--- src/rtl/npc_mem_pkg.sv ---
// Shared types for the NPC memory-port arbiter: FSM state, transaction owner and default widths.
package npc_mem_pkg;

    localparam int unsigned AddrWDefault = 32;
    localparam int unsigned DataWDefault = 32;

    typedef enum logic [1:0] {
        StIdle,
        StReq,
        StResp
    } state_e;

    typedef enum logic {
        OwnIfu = 1'b0,
        OwnLsu = 1'b1
    } owner_e;

endpackage

--- src/rtl/npc_mem_arbiter_if.sv ---
// Bundles the IFU, LSU and memory-side handshakes of the NPC memory arbiter.
interface npc_mem_arbiter_if
    import npc_mem_pkg::*;
#(
    parameter int unsigned ADDR_W = AddrWDefault,
    parameter int unsigned DATA_W = DataWDefault
) ();

    logic                  ifu_req_valid;
    logic                  ifu_req_ready;
    logic [ADDR_W-1:0]     ifu_addr;
    logic                  ifu_resp_valid;
    logic [DATA_W-1:0]     ifu_rdata;
    logic                  ifu_resp_err;

    logic                  lsu_req_valid;
    logic                  lsu_req_ready;
    logic [ADDR_W-1:0]     lsu_addr;
    logic                  lsu_wen;
    logic [DATA_W-1:0]     lsu_wdata;
    logic [DATA_W/8-1:0]   lsu_wmask;
    logic                  lsu_resp_valid;
    logic [DATA_W-1:0]     lsu_rdata;
    logic                  lsu_resp_err;

    logic                  mem_req_valid;
    logic                  mem_req_ready;
    logic [ADDR_W-1:0]     mem_addr;
    logic                  mem_wen;
    logic [DATA_W-1:0]     mem_wdata;
    logic [DATA_W/8-1:0]   mem_wmask;
    logic                  mem_resp_valid;
    logic [DATA_W-1:0]     mem_rdata;

    logic                  busy;

    modport slave (
        input  ifu_req_valid, ifu_addr,
        input  lsu_req_valid, lsu_addr, lsu_wen, lsu_wdata, lsu_wmask,
        input  mem_req_ready, mem_resp_valid, mem_rdata,
        output ifu_req_ready, ifu_resp_valid, ifu_rdata, ifu_resp_err,
        output lsu_req_ready, lsu_resp_valid, lsu_rdata, lsu_resp_err,
        output mem_req_valid, mem_addr, mem_wen, mem_wdata, mem_wmask,
        output busy
    );

    modport master (
        output ifu_req_valid, ifu_addr,
        output lsu_req_valid, lsu_addr, lsu_wen, lsu_wdata, lsu_wmask,
        output mem_req_ready, mem_resp_valid, mem_rdata,
        input  ifu_req_ready, ifu_resp_valid, ifu_rdata, ifu_resp_err,
        input  lsu_req_ready, lsu_resp_valid, lsu_rdata, lsu_resp_err,
        input  mem_req_valid, mem_addr, mem_wen, mem_wdata, mem_wmask,
        input  busy
    );

endinterface

--- src/rtl/npc_rr_arb2.sv ---
// Two-input IFU/LSU grant logic, round-robin or fixed LSU priority, with its last-grant flop.
module npc_rr_arb2
    import npc_mem_pkg::*;
#(
    parameter bit LSU_PRIORITY = 1'b0
) (
    input  logic clk_i,
    input  logic rst_i,
    input  logic req_ifu_i,
    input  logic req_lsu_i,
    input  logic accept_i,
    output logic gnt_ifu_o,
    output logic gnt_lsu_o
);

    owner_e last_q;

    always_comb begin
        gnt_ifu_o = 1'b0;
        gnt_lsu_o = 1'b0;
        if (req_ifu_i && req_lsu_i) begin
            // On a tie the requester that did not win last time goes next.
            if (LSU_PRIORITY || (last_q == OwnIfu)) begin
                gnt_lsu_o = 1'b1;
            end else begin
                gnt_ifu_o = 1'b1;
            end
        end else begin
            gnt_ifu_o = req_ifu_i;
            gnt_lsu_o = req_lsu_i;
        end
    end

    always_ff @(posedge clk_i) begin
        if (rst_i) begin
            last_q <= OwnLsu;
        end else if (accept_i) begin
            last_q <= gnt_lsu_o ? OwnLsu : OwnIfu;
        end
    end

endmodule

--- src/rtl/npc_mem_arbiter.sv ---
// Shares one NPC memory port between IFU and LSU: single outstanding transaction,
// registered memory request, response routing and a response watchdog.
module npc_mem_arbiter
    import npc_mem_pkg::*;
#(
    parameter int unsigned ADDR_W       = AddrWDefault,
    parameter int unsigned DATA_W       = DataWDefault,
    parameter bit          LSU_PRIORITY = 1'b0,
    parameter int unsigned TIMEOUT_CYC  = 255
) (
    input  logic               clk,
    input  logic               rst,
    npc_mem_arbiter_if.slave   bus
);

    localparam int unsigned WdogW = (TIMEOUT_CYC > 1) ? $clog2(TIMEOUT_CYC) : 1;
    localparam logic [WdogW-1:0] WdogLast = WdogW'((TIMEOUT_CYC == 0) ? 0 : TIMEOUT_CYC - 1);

    state_e              state_q;
    owner_e              owner_q;
    logic [WdogW-1:0]    wdog_q;

    logic                mem_req_valid_q;
    logic [ADDR_W-1:0]   mem_addr_q;
    logic                mem_wen_q;
    logic [DATA_W-1:0]   mem_wdata_q;
    logic [DATA_W/8-1:0] mem_wmask_q;

    logic                ifu_resp_valid_q, ifu_resp_err_q;
    logic [DATA_W-1:0]   ifu_rdata_q;
    logic                lsu_resp_valid_q, lsu_resp_err_q;
    logic [DATA_W-1:0]   lsu_rdata_q;

    logic gnt_ifu, gnt_lsu, idle, ifu_ready, lsu_ready, accept, timeout;

    assign idle      = (state_q == StIdle);
    assign ifu_ready = idle && gnt_ifu;
    assign lsu_ready = idle && gnt_lsu;
    assign accept    = ifu_ready || lsu_ready;
    assign timeout   = (TIMEOUT_CYC != 0) && (wdog_q == WdogLast);

    npc_rr_arb2 #(
        .LSU_PRIORITY (LSU_PRIORITY)
    ) u_arb (
        .clk_i     (clk),
        .rst_i     (rst),
        .req_ifu_i (bus.ifu_req_valid),
        .req_lsu_i (bus.lsu_req_valid),
        .accept_i  (accept),
        .gnt_ifu_o (gnt_ifu),
        .gnt_lsu_o (gnt_lsu)
    );

    always_ff @(posedge clk) begin
        if (rst) begin
            state_q          <= StIdle;
            owner_q          <= OwnIfu;
            wdog_q           <= '0;
            mem_req_valid_q  <= 1'b0;
            mem_addr_q       <= '0;
            mem_wen_q        <= 1'b0;
            mem_wdata_q      <= '0;
            mem_wmask_q      <= '0;
            ifu_resp_valid_q <= 1'b0;
            ifu_resp_err_q   <= 1'b0;
            ifu_rdata_q      <= '0;
            lsu_resp_valid_q <= 1'b0;
            lsu_resp_err_q   <= 1'b0;
            lsu_rdata_q      <= '0;
        end else begin
            ifu_resp_valid_q <= 1'b0;
            ifu_resp_err_q   <= 1'b0;
            ifu_rdata_q      <= '0;
            lsu_resp_valid_q <= 1'b0;
            lsu_resp_err_q   <= 1'b0;
            lsu_rdata_q      <= '0;
            unique case (state_q)
                StIdle: begin
                    if (accept) begin
                        state_q         <= StReq;
                        mem_req_valid_q <= 1'b1;
                        if (gnt_lsu) begin
                            owner_q     <= OwnLsu;
                            mem_addr_q  <= bus.lsu_addr;
                            mem_wen_q   <= bus.lsu_wen;
                            mem_wdata_q <= bus.lsu_wdata;
                            mem_wmask_q <= bus.lsu_wmask;
                        end else begin
                            owner_q     <= OwnIfu;
                            mem_addr_q  <= bus.ifu_addr;
                            mem_wen_q   <= 1'b0;
                            mem_wdata_q <= '0;
                            mem_wmask_q <= '0;
                        end
                    end
                end
                StReq: begin
                    if (bus.mem_req_ready) begin
                        state_q         <= StResp;
                        mem_req_valid_q <= 1'b0;
                        wdog_q          <= '0;
                    end
                end
                StResp: begin
                    wdog_q <= wdog_q + 1'b1;
                    // A real response beats a simultaneous timeout.
                    if (bus.mem_resp_valid) begin
                        state_q <= StIdle;
                        if (owner_q == OwnLsu) begin
                            lsu_resp_valid_q <= 1'b1;
                            lsu_rdata_q      <= mem_wen_q ? '0 : bus.mem_rdata;
                        end else begin
                            ifu_resp_valid_q <= 1'b1;
                            ifu_rdata_q      <= bus.mem_rdata;
                        end
                    end else if (timeout) begin
                        state_q <= StIdle;
                        if (owner_q == OwnLsu) begin
                            lsu_resp_valid_q <= 1'b1;
                            lsu_resp_err_q   <= 1'b1;
                        end else begin
                            ifu_resp_valid_q <= 1'b1;
                            ifu_resp_err_q   <= 1'b1;
                        end
                    end
                end
                default: state_q <= StIdle;
            endcase
        end
    end

    assign bus.ifu_req_ready  = ifu_ready;
    assign bus.lsu_req_ready  = lsu_ready;
    assign bus.ifu_resp_valid = ifu_resp_valid_q;
    assign bus.ifu_rdata      = ifu_rdata_q;
    assign bus.ifu_resp_err   = ifu_resp_err_q;
    assign bus.lsu_resp_valid = lsu_resp_valid_q;
    assign bus.lsu_rdata      = lsu_rdata_q;
    assign bus.lsu_resp_err   = lsu_resp_err_q;
    assign bus.mem_req_valid  = mem_req_valid_q;
    assign bus.mem_addr       = mem_addr_q;
    assign bus.mem_wen        = mem_wen_q;
    assign bus.mem_wdata      = mem_wdata_q;
    assign bus.mem_wmask      = mem_wmask_q;
    assign bus.busy           = !idle;

endmodule
--- src/flat_wrapper.sv ---
// flat-port wrapper written by rule: the top's interface ports become plain ports
module npc_mem_arbiter_flat import npc_mem_pkg::*;
#(
    parameter int unsigned ADDR_W       = AddrWDefault,
    parameter int unsigned DATA_W       = DataWDefault,
    parameter bit          LSU_PRIORITY = 1'b0,
    parameter int unsigned TIMEOUT_CYC  = 255
)
  (clk, rst, bus_ifu_req_valid, bus_ifu_addr, bus_lsu_req_valid, bus_lsu_addr, bus_lsu_wen, bus_lsu_wdata, bus_lsu_wmask, bus_mem_req_ready, bus_mem_resp_valid, bus_mem_rdata, bus_ifu_req_ready, bus_ifu_resp_valid, bus_ifu_rdata, bus_ifu_resp_err, bus_lsu_req_ready, bus_lsu_resp_valid, bus_lsu_rdata, bus_lsu_resp_err, bus_mem_req_valid, bus_mem_addr, bus_mem_wen, bus_mem_wdata, bus_mem_wmask, bus_busy);
  npc_mem_arbiter_if #(.ADDR_W(ADDR_W), .DATA_W(DATA_W)) bus_i ();
  input  logic clk;
  input  logic rst;
  input wire logic [$bits(bus_i.ifu_req_valid)-1:0] bus_ifu_req_valid;
  input wire logic [$bits(bus_i.ifu_addr)-1:0] bus_ifu_addr;
  input wire logic [$bits(bus_i.lsu_req_valid)-1:0] bus_lsu_req_valid;
  input wire logic [$bits(bus_i.lsu_addr)-1:0] bus_lsu_addr;
  input wire logic [$bits(bus_i.lsu_wen)-1:0] bus_lsu_wen;
  input wire logic [$bits(bus_i.lsu_wdata)-1:0] bus_lsu_wdata;
  input wire logic [$bits(bus_i.lsu_wmask)-1:0] bus_lsu_wmask;
  input wire logic [$bits(bus_i.mem_req_ready)-1:0] bus_mem_req_ready;
  input wire logic [$bits(bus_i.mem_resp_valid)-1:0] bus_mem_resp_valid;
  input wire logic [$bits(bus_i.mem_rdata)-1:0] bus_mem_rdata;
  output wire logic [$bits(bus_i.ifu_req_ready)-1:0] bus_ifu_req_ready;
  output wire logic [$bits(bus_i.ifu_resp_valid)-1:0] bus_ifu_resp_valid;
  output wire logic [$bits(bus_i.ifu_rdata)-1:0] bus_ifu_rdata;
  output wire logic [$bits(bus_i.ifu_resp_err)-1:0] bus_ifu_resp_err;
  output wire logic [$bits(bus_i.lsu_req_ready)-1:0] bus_lsu_req_ready;
  output wire logic [$bits(bus_i.lsu_resp_valid)-1:0] bus_lsu_resp_valid;
  output wire logic [$bits(bus_i.lsu_rdata)-1:0] bus_lsu_rdata;
  output wire logic [$bits(bus_i.lsu_resp_err)-1:0] bus_lsu_resp_err;
  output wire logic [$bits(bus_i.mem_req_valid)-1:0] bus_mem_req_valid;
  output wire logic [$bits(bus_i.mem_addr)-1:0] bus_mem_addr;
  output wire logic [$bits(bus_i.mem_wen)-1:0] bus_mem_wen;
  output wire logic [$bits(bus_i.mem_wdata)-1:0] bus_mem_wdata;
  output wire logic [$bits(bus_i.mem_wmask)-1:0] bus_mem_wmask;
  output wire logic [$bits(bus_i.busy)-1:0] bus_busy;
  assign bus_i.ifu_req_valid = bus_ifu_req_valid;
  assign bus_i.ifu_addr = bus_ifu_addr;
  assign bus_i.lsu_req_valid = bus_lsu_req_valid;
  assign bus_i.lsu_addr = bus_lsu_addr;
  assign bus_i.lsu_wen = bus_lsu_wen;
  assign bus_i.lsu_wdata = bus_lsu_wdata;
  assign bus_i.lsu_wmask = bus_lsu_wmask;
  assign bus_i.mem_req_ready = bus_mem_req_ready;
  assign bus_i.mem_resp_valid = bus_mem_resp_valid;
  assign bus_i.mem_rdata = bus_mem_rdata;
  assign bus_ifu_req_ready = bus_i.ifu_req_ready;
  assign bus_ifu_resp_valid = bus_i.ifu_resp_valid;
  assign bus_ifu_rdata = bus_i.ifu_rdata;
  assign bus_ifu_resp_err = bus_i.ifu_resp_err;
  assign bus_lsu_req_ready = bus_i.lsu_req_ready;
  assign bus_lsu_resp_valid = bus_i.lsu_resp_valid;
  assign bus_lsu_rdata = bus_i.lsu_rdata;
  assign bus_lsu_resp_err = bus_i.lsu_resp_err;
  assign bus_mem_req_valid = bus_i.mem_req_valid;
  assign bus_mem_addr = bus_i.mem_addr;
  assign bus_mem_wen = bus_i.mem_wen;
  assign bus_mem_wdata = bus_i.mem_wdata;
  assign bus_mem_wmask = bus_i.mem_wmask;
  assign bus_busy = bus_i.busy;
  npc_mem_arbiter #(.ADDR_W(ADDR_W), .DATA_W(DATA_W), .LSU_PRIORITY(LSU_PRIORITY), .TIMEOUT_CYC(TIMEOUT_CYC)) u_core (.clk(clk), .rst(rst), .bus(bus_i));
endmodule
--- config.mk ---
export PLATFORM = ihp-sg13g2
export DESIGN_NAME = npc_mem_arbiter_flat
export DESIGN_NICKNAME = d
export VERILOG_FILES = /design/src/rtl/npc_mem_pkg.sv /design/src/rtl/npc_mem_arbiter_if.sv /design/src/rtl/npc_rr_arb2.sv /design/src/rtl/npc_mem_arbiter.sv /design/src/flat_wrapper.sv
export SDC_FILE = /design/constraint.sdc
export NUM_CORES = 1
export LEC_CHECK = 0
export BUFFER_PORTS_ARGS = -buffer_cell sg13g2_buf_2
export CAP_MARGIN = 15
export CORE_MARGIN = 25
export CORE_UTILIZATION = 25
export CTS_CLUSTER_DIAMETER = 150
export DETAILED_ROUTE_END_ITERATION = 6
export HOLD_SLACK_MARGIN = 0.12
export PLACE_DENSITY = 0.43
export SYNTH_ARGS = -nofsm -noshare
export SYNTH_HDL_FRONTEND = slang
export SYNTH_SLANG_ARGS = --single-unit
--- constraint.sdc ---
create_clock -name clk -period 1.5 [get_ports clk]
set_input_delay 0.3 -clock clk [delete_from_list [all_inputs] [get_ports clk]]
set_output_delay 0.3 -clock clk [all_outputs]
set_load 0.02 [all_outputs]
==> flow_summary.yaml, run 1 <==
status:
  outcome: "finished with violations"
  violations: "fanout limit"
floorplanning:
  ios: 280
  core_sq_mm: 0.0437
  rows: 55
  chipWidth_microns: 261
  dieHeight_microns: 261
  taps: 0
  design.die.area_sq_mm: 0.0682
  start_util_pct: 25.5
timing:
  fin_skew_ps: 4.74
  drv_slew: 0
  fmax_ghz: 0.726
  tightest_slew_ps: 326
  tns_ps: 0
  hold_violations: 0
  fanout_violations: 1
  rsz0062_at_grt: "false"
  fin_crit_ps: 1380
  slew_headroom_pct: 87.0
  timing.final.crit_share_pct: 91.9
  setup_viol: 0
clocking:
  cts_buffer_depth: 3
  path_clk_slew_ps: 30
  clk_latency_ps: 370
  clock_sinks: 150
  root_buffer: "buf_8"
  tritoncts: "done"
  cts_made_buffers: 49
  h-tree-depth: 5
routing:
  via_per_inst: 4.85
  first_pass_iters: 4
  remaining_drc_errors: 0
  vias: 5446
  first_iter_violations: 179
  wl_microns: 31500
  ant_nets: 0
  routedWlPerCell_microns: 28.0
final_layout:
  diodes: 0
  fillers: 2745
  seq_area_sq_mm: 0.00735
  post-route-util_pct: 40.1
  finalNetCount: 1254
  area_growth_pct: 57.4
  layout-drive-gt1-share_pct: 31.2
  multi_input_area_sq_mm: 0.00324
  layout_common_cells: "buf_2 (286), dfrbpq_1 (150), tiehi (150), a21oi_1 (80), and2_1 (66)"
  final_common_cell: "buf_2"
critical_path:
  path_cells: "nor2_2, nand2_2, a21oi_1, buf_2"
  max_stage_delay_ps: 240
  cp_slowest_cell: "dfrbpq_1"
  crit_type: "reg -> out"
  start_kind: "flip-flop"
  worstPathArrival_ps: 1080
  required_ps: 1200
  crit_path_end_kind: "output port"
  cp_max_fo: 8
synth:
  ys_seq_elements: 150
  syn_area_sq_mm: 0.0111
  synth_cell_types: 27
  synth_ff_type: "dfrbpq_1"
  synth.avg_cell_area_sq_um: 20.3
  seq_area_frac_synth_pct: 66.0
  synth_warnings: 1
  synth_cells: 548
grt:
  antenna_found_initial: 0
  grtUsagemetal3_pct: 11.6
  track_usage_pct: 6.00
  grt_max_degree: 17
  metal2_usage_pct: 12.5
  first_global_vias: 5999
  grt.busiest_layer: "Metal2"
  grt_pass1_wl_microns: 45600
  metal4_usage_pct: 0
  grt-ovfl-total: 0
pwr:
  leakagePower_nw: 1750
  p_switching_mw: 1.97
  p_int_mw: 9.21
  power_density_mw_per_mm2: 638
  combPwrFrac_pct: 8.1
  seq_power_share_pct: 50.8
  clockPowerShare_pct: 41.2
  sw_frac_of_total_pct: 17.6
  power_mw: 11.2
  vdd_drop_max_uv: 6720
placement:
  port_buffers: 279
  dp.final_hpwl_microns: 25200
  gp_congestion: 0.595
job:
  maxCapViolCount: 0
hold_path:
  min_path_type: "in -> reg"
## worst max-delay path: cells and delay by family (launching register included)
family | cells | cell delay (ps)
simple gates | 2 | 250
flops | 1 | 240
buf+inv | 1 | 130
compound gates | 1 | 90
## kinds of logic (layout without fill, tap and decap cells)
logic type / Yosys count / after routing / share of synthesized area [%]
compound gates: 159 / 159 / 13.6
xor+xnor: 1 / 1 / 0.130
buf+inv: 56 / 482 / 4.92
flops: 150 / 150 / 66.0
other cells: 1 / 150 / 0.0652
simple gates: 181 / 181 / 15.3
## power by group through the flow
| stage | Clock, mW | Combinational (mW) | Sequential [mW] |
|---|---|---|---|
| after floorplan | 0 | 0.326 | 5.79 |
| after global placement | 0 | 0.802 | 5.73 |
| after detailed placement | 0 | 0.799 | 5.73 |
| after CTS | 4.72 | 0.910 | 5.68 |
| after global routing | 4.91 | 1.00 | 5.69 |
| final | 4.60 | 0.902 | 5.68 |
## synth_stat cells, drive strengths merged (4+ instances only)
library cell  number  area share, %
a22oi             38            3.7
nand2b             4           0.33
and2              66            5.4
and3              37            4.2
a21oi             80            6.5
nand2              8           0.52
nor3               4           0.39
o21ai             41            3.3
buf               48            4.4
nor2              50            3.3
inv                8           0.51
dfrbpq           150             66
## state kept, by name, indices dropped and copies added (netlist names), 2 cells and up
signal,cells
u_core.bus.ifu_rdata,32
u_core.bus.lsu_rdata,32
u_core.bus.mem_addr,32
u_core.bus.mem_wdata,32
u_core.bus.mem_wmask,4
u_core.state_q,2
u_core.wdog_q,8
## metrics by stage
stage	hold WS, ps	std cells	setup WS [ps]	area [sq um]
3_3_place_gp	293	998	152	14900
5_1_grt	128	1123	18.8	17500
4_1_cts	120	1121	35.9	17500
6_report	145	1123	122	17500
3_5_place_dp	295	998	123	14900
2_1_floorplan	273	697	358	12200
## what timing repair did
item,in CTS,in global routing
hold buffers,65,0
setup buffers,0,2
pin swaps,0,1
setup endpoints to repair,1,2
hold endpoints to repair,97,0
resized for setup,1,1
## path summary, 6_finish.rpt
path	slack, ps	cells past startpoint	from	to
worst min-delay path	140	3	bus_lsu_wdata[2]	u_core.bus.mem_wdata[2]$_SDFFE_PP0P_
worst min register to register	300	2	u_core.bus.mem_wdata[12]$_SDFFE_PP0P_	u_core.bus.mem_wdata[12]$_SDFFE_PP0P_
worst max-delay path	120	4	u_core.state_q[0]$_SDFFE_PP0P_	bus_ifu_req_ready
worst max register to register	240	7	u_core.state_q[0]$_SDFFE_PP0P_	u_core.bus.mem_addr[5]$_SDFFE_PP0P_
## per-layer routing
| metal | routed length, microns | part of all wire (%) |
|---|---|---|
| Metal5 | 15 | 0.048 |
| Metal4 | 136 | 0.43 |
| Metal3 | 16700 | 53 |
| Metal2 | 14600 | 47 |
## layout make-up
class	count	share of cell area (%)
multi-input combinational	341	18.5
sequential	150	41.9
tie	150	6.21
clock inverter	10	0.310
clock buffer	49	8.58
inverter	8	0.321
timing repair buffer	415	24.2
No activity file was read; power rests on OpenSTA's default activity.
==> inputs of run 2 (changes only) <==
- CORE_MARGIN: 25 -> unset
==> run 2 against run 1 <==
  * The run still ends with fanout limit unresolved
  * Sequential power about the same
  * Critical path depth shrank 1
  * Clock skew is essentially flat
  * Worst setup slack worse by 27 ps
  * Count of clock-buffer cells in the layout did not move
  * Non-clock buffer count fell by 14
  * Final area fell by 1.1%
  * Register-to-register slack gained 60 ps
  * Cell count is 1.2% lower
  * Core utilization down 0.55 points
  * Sequential share of layout area rose by 0.49 points
  * Worst hold slack got worse by 6.6 ps
==> flow_summary.yaml, run 2 (synthesized netlist as in run 1, its figures left out) <==
status:
  outcome: "finished with violations"
  violations: "fanout limit"
clocking:
  tritoncts: "done"
  h-tree-depth: 5
  clk_latency_ps: 370
  cts_buffer_depth: 3
  root_buffer: "buf_8"
  path_clk_slew_ps: 30
  cts_made_buffers: 49
  clock_sinks: 150
final_layout:
  layout_common_cells: "buf_2 (290), tiehi (150), dfrbpq_1 (149), a21oi_1 (80), and2_1 (66)"
  finalNetCount: 1240
  layout-drive-gt1-share_pct: 31.9
  fillers: 2802
  area_growth_pct: 55.6
  design_area_sq_mm: 0.0173
  diodes: 0
  final_common_cell: "buf_2"
hold_path:
  hold_depth: 3
  min_path_type: "in -> reg"
  hold_end: "u_core.bus.mem_wdata[10]$_SDFFE_PP0P_"
  min-delay-start: "bus_lsu_wdata[10]"
routing:
  vias: 5275
  first_iter_violations: 150
  remaining_drc_errors: 0
  ant_nets: 0
  wl_microns: 29300
  via_per_inst: 4.76
  routedWlPerCell_microns: 26.4
  first_pass_iters: 4
timing:
  timing.final.crit_share_pct: 93.7
  fin_skew_ps: 5.07
  slew_headroom_pct: 86.6
  drv_slew: 0
  hold_violations: 0
  whs_ps: 138
  fmax_ghz: 0.712
  tightest_slew_ps: 336
  setup_viol: 0
  rsz0062_at_grt: "false"
  fanout_violations: 1
  fin_crit_ps: 1410
pwr:
  leakagePower_nw: 1760
  power_density_mw_per_mm2: 645
  vdd_drop_max_uv: 7640
job:
  maxCapViolCount: 0
critical_path:
  required_ps: 1200
  start_kind: "flip-flop"
  rr_startpoint: "u_core.state_q[1]$_SDFFE_PP0P_"
  crit_type: "reg -> out"
  worst-r2r-cell-count: 5
  reg2reg_setup_slack_ps: 300
  crit_path_end_kind: "output port"
  r2r-end: "u_core.bus.lsu_rdata[9]$_SDFF_PP0_"
  cp_max_fo: 8
  worstPathArrival_ps: 1110
placement:
  gp_congestion: 0.582
  dp.final_hpwl_microns: 22900
  port_buffers: 279
  post_dp_cell_area_sq_mm: 0.0148
floorplanning:
  start_util_pct: 25.4
  core_sq_mm: 0.0438
  design.die.area_sq_mm: 0.0605
  rows: 55
  chipWidth_microns: 246
  ios: 280
  dieHeight_microns: 246
  taps: 0
grt:
  track_usage_pct: 6.31
  antenna_found_initial: 0
  first_global_vias: 5858
  grt-ovfl-total: 0
  grt_max_degree: 17
  grt_pass1_wl_microns: 43200
run 2: how the worst max path moves through the flow:
stage | from | end | slack [ps] | depth (start not counted)
floorplan | u_core.state_q[1]$_SDFFE_PP0P_ | u_core.bus.lsu_rdata[10]$_SDFF_PP0_ | 360 | 7
global placement | bus_ifu_req_valid | u_core.bus.mem_addr[26]$_SDFFE_PP0P_ | 180 | 6
detailed placement | rst | u_core.bus.lsu_rdata[9]$_SDFF_PP0_ | 190 | 6
CTS | u_core.state_q[0]$_SDFFE_PP0P_ | bus_ifu_req_ready | -40 | 4
global route | u_core.state_q[0]$_SDFFE_PP0P_ | bus_ifu_req_ready | 10 | 4
finish | u_core.state_q[0]$_SDFFE_PP0P_ | bus_lsu_req_ready | 90 | 3
run 2: final cells by class:
| cell class | instances | area (sq um) | share of cell area (%) |
|---|---|---|---|
| Timing Repair Buffer | 401 | 4040 | 23.3 |
| Multi-Input combinational cell | 341 | 3240 | 18.7 |
| Clock buffer | 49 | 1500 | 8.68 |
| Inverter | 8 | 56.2 | 0.325 |
| Sequential cell | 150 | 7350 | 42.4 |
| Clock inverter | 10 | 54.4 | 0.314 |
| Tie cell | 150 | 1090 | 6.28 |
run 2: per-stage QoR:
step	std cells	worst slack (ps)	utilization [%]	power, mW	setup TNS, ps
final	1109	94.6	39.6	11.2	0
after global routing	1109	10.6	39.6	11.6	0
after CTS	1107	-35.2	39.5	11.3	-63.0
after detailed placement	993	186	33.9	6.51	0
after global placement	993	178	33.9	6.52	0
after floorplan	697	358	-	6.12	0
run 2: repair_timing:
item                                    in CTS  in global routing
pin swaps                                    0                  1
setup buffers                                0                  1
hold buffers                                55                  1
hold endpoints to repair                    87                  1
resized for setup                            0                  3
endpoints found under the setup margin       2                  2
run 2: critical path, cell delays in order (launching register included):
cell and delay (ps):
dfrbpq_2 230, nor2_2 130, and3_2 250, buf_2 130
run 2: report_power, final:
group	internal (mW)	switching, mW
sequential	5.62	0.0616
combinational	0.396	0.476
clock	3.18	1.44
run 2: routing by layer:
metal   GRT usage (%)  routed length [microns]
Metal5              0                        0
Metal4              0                       73
Metal3           11.4                    14700
Metal2           14.0                    14500
==> inputs of run 3 (changes only) <==
- HOLD_SLACK_MARGIN: 0.12 -> 0.02
- SYNTH_HIERARCHICAL: unset -> 1
==> run 3 against run 2 <==
  * The run still ends with fanout limit unresolved
  * Cell count decreased by 5.4%
  * Register-to-register slack got worse by 100 ps
  * Critical path depth increased by 1
  * Sequential cell count unchanged
  * Power increased by 0.94%
  * Via count decreased by 5.6%
  * Highest routed layer unchanged
==> flow_summary.yaml, run 3 <==
timing:
  setup_viol: 0
  tightest_slew_ps: 281
  drv_slew: 0
  rsz0062_at_grt: "false"
  fin_crit_ps: 1400
  fmax_ghz: 0.714
  fin_skew_ps: 5.42
  slew_headroom_pct: 88.8
  fanout_violations: 1
  hold_violations: 0
  timing.final.crit_share_pct: 93.4
  tns_ps: 0
floorplanning:
  dieHeight_microns: 246
  chipWidth_microns: 246
  core_sq_mm: 0.0437
  design.die.area_sq_mm: 0.0603
  taps: 0
  start_util_pct: 25.4
  ios: 280
  rows: 55
synth:
  synth_cells: 541
  yosysMostFrequentCell: "dfrbpq_1"
  ys_seq_elements: 150
  synth_warnings: 5
  synth_area_leaders: "dfrbpq_1 (66%), nor2_1 (7.3%), and2_1 (5.8%), mux2_1 (5.6%), a22oi_1 (3.6%)"
  synth_ff_type: "dfrbpq_1"
  seq_area_frac_synth_pct: 66.3
  syn_area_sq_mm: 0.0111
  synth.avg_cell_area_sq_um: 20.5
  synth_top_area_share_pct: 66.3
  synth_cell_types: 31
  yosysTopAreaCell: "dfrbpq_1"
  netlist_top_cells_count: "dfrbpq_1 (150), nor2_1 (111), and2_1 (71)"
grt:
  antenna_found_initial: 0
  grt-ovfl-total: 0
  grt_pass1_wl_microns: 42000
  grt_max_degree: 17
  track_usage_pct: 6.30
  first_global_vias: 5557
clocking:
  cts_made_buffers: 49
  clock_sinks: 150
  h-tree-depth: 5
  root_buffer: "buf_8"
  tritoncts: "done"
  cts_buffer_depth: 3
  clk_latency_ps: 370
  path_clk_slew_ps: 30
critical_path:
  cp_max_fo: 6
  critPathTopFamily: "simple AND/OR/NAND/NOR gates"
  start_kind: "flip-flop"
  required_ps: 1200
  crit_path_end_kind: "output port"
  cp_slowest_cell: "and2_1"
  crit_type: "reg -> out"
  worstPathArrival_ps: 1100
  max_stage_delay_ps: 200
  crit_buf_inv: 1
  path_cells: "nand2_2, and2_1, and2_2, buf_2"
routing:
  ant_nets: 0
  first_iter_violations: 159
  vias: 4980
  wl_microns: 29000
  remaining_drc_errors: 0
  routedWlPerCell_microns: 27.6
  via_per_inst: 4.75
  first_pass_iters: 4
final_layout:
  finalNonFillerCells: 1049
  final_common_cell: "buf_2"
  layout-drive-gt1-share_pct: 33.4
  area_growth_pct: 48.3
  fillers: 2850
  diodes: 0
  finalNetCount: 1180
  layout_common_cells: "buf_2 (286), dfrbpq_1 (150), tiehi (150), nor2_1 (110), and2_1 (70)"
hold_path:
  min_path_type: "in -> reg"
placement:
  place_inst: 991
  gp_congestion: 0.597
  port_buffers: 279
  dp.final_hpwl_microns: 23500
pwr:
  power_density_mw_per_mm2: 686
  p_int_mw: 9.25
  combPwrFrac_pct: 8.5
  leakagePower_nw: 1790
  clockPowerShare_pct: 40.6
  vdd_drop_max_uv: 8710
  sw_frac_of_total_pct: 18.0
  p_switching_mw: 2.03
  seq_power_share_pct: 50.9
status:
  outcome: "finished with violations"
  violations: "fanout limit"
job:
  maxCapViolCount: 0
[run 3: area by class of cell]
cell class	instances	area [sq um]	share of cell area, %
multi-input cells	343	3330	20.2
inverters	6	36.3	0.221
clock inverters	10	54.4	0.331
clock buffers	49	1500	9.15
repair buffers	341	3080	18.7
flip-flops and latches	150	7350	44.7
tie cells	150	1090	6.62
[run 3: through the flow]
step	power, mW	worst slack [ps]	util (%)	instance area [sq um]	hold slack [ps]
floorplan	6.29	307	-	12200	275
global placement	6.76	92.4	34.1	14900	298
detailed placement	6.76	71.7	34.1	14900	298
CTS	11.4	8.33	37.6	16400	49.9
global route	11.7	22.9	37.6	16400	46.4
finish	11.3	99.4	37.6	16400	86.1
[run 3: final timing paths]
kind	cells past startpoint	to	slack, ps	start
hold reg to reg	2	u_core/bus.mem_req_valid$_SDFFE_PP0P_	300	u_core/bus.mem_req_valid$_SDFFE_PP0P_
hold / removal	2	u_core/bus.ifu_rdata[23]$_SDFF_PP0_	90	bus_mem_rdata[23]
setup / recovery	4	bus_lsu_req_ready	100	u_core/u_arb/last_q$_SDFFE_PP1P_
setup reg to reg	7	u_core/bus.mem_addr[27]$_SDFFE_PP0P_	200	u_core/u_arb/last_q$_SDFFE_PP1P_
[run 3: what timing repair did]
action	4_1_cts	5_1_grt
resized for setup	1	1
setup endpoints to repair	1	3
gates cloned	0	0
hold buffers	0	0
setup buffers	0	0
[run 3: power by group through the flow]
stage	Sequential [mW]	Clock [mW]	Combinational (mW)
floorplan	5.88	0	0.417
global placement	5.79	0	0.970
detailed placement	5.79	0	0.965
CTS	5.75	4.71	0.970
global route	5.76	4.90	1.06
finish	5.74	4.59	0.954
[run 3: cell families after synthesis]
kind of cell,count (synthesis),share of synthesized area [%]
buf+inv,46,3.65
mux,34,5.56
compound gates,53,4.98
xor+xnor,1,0.131
flops,150,66.3
other cells,2,0.131
simple gates,255,19.3
[run 3: metal layers]
| layer | wire length, microns | vias up | global-route usage, % |
|---|---|---|---|
| Metal2 | 13900 | 2179 | 13.6 |
| Metal3 | 15000 | 14 | 11.7 |
| Metal5 | 0 | - | 0 |
| Metal1 | - | 2787 | - |
| Metal4 | 52 | 0 | 0 |
[run 3: worst register-to-register path: stages, from the launching register on]
cell,delay (ps)
dfrbpq_1,190
nand2_2,40
and2_1,200
buf_1,190
buf_1,240
mux2_1,220
nor2_1,60
nor3_1,40
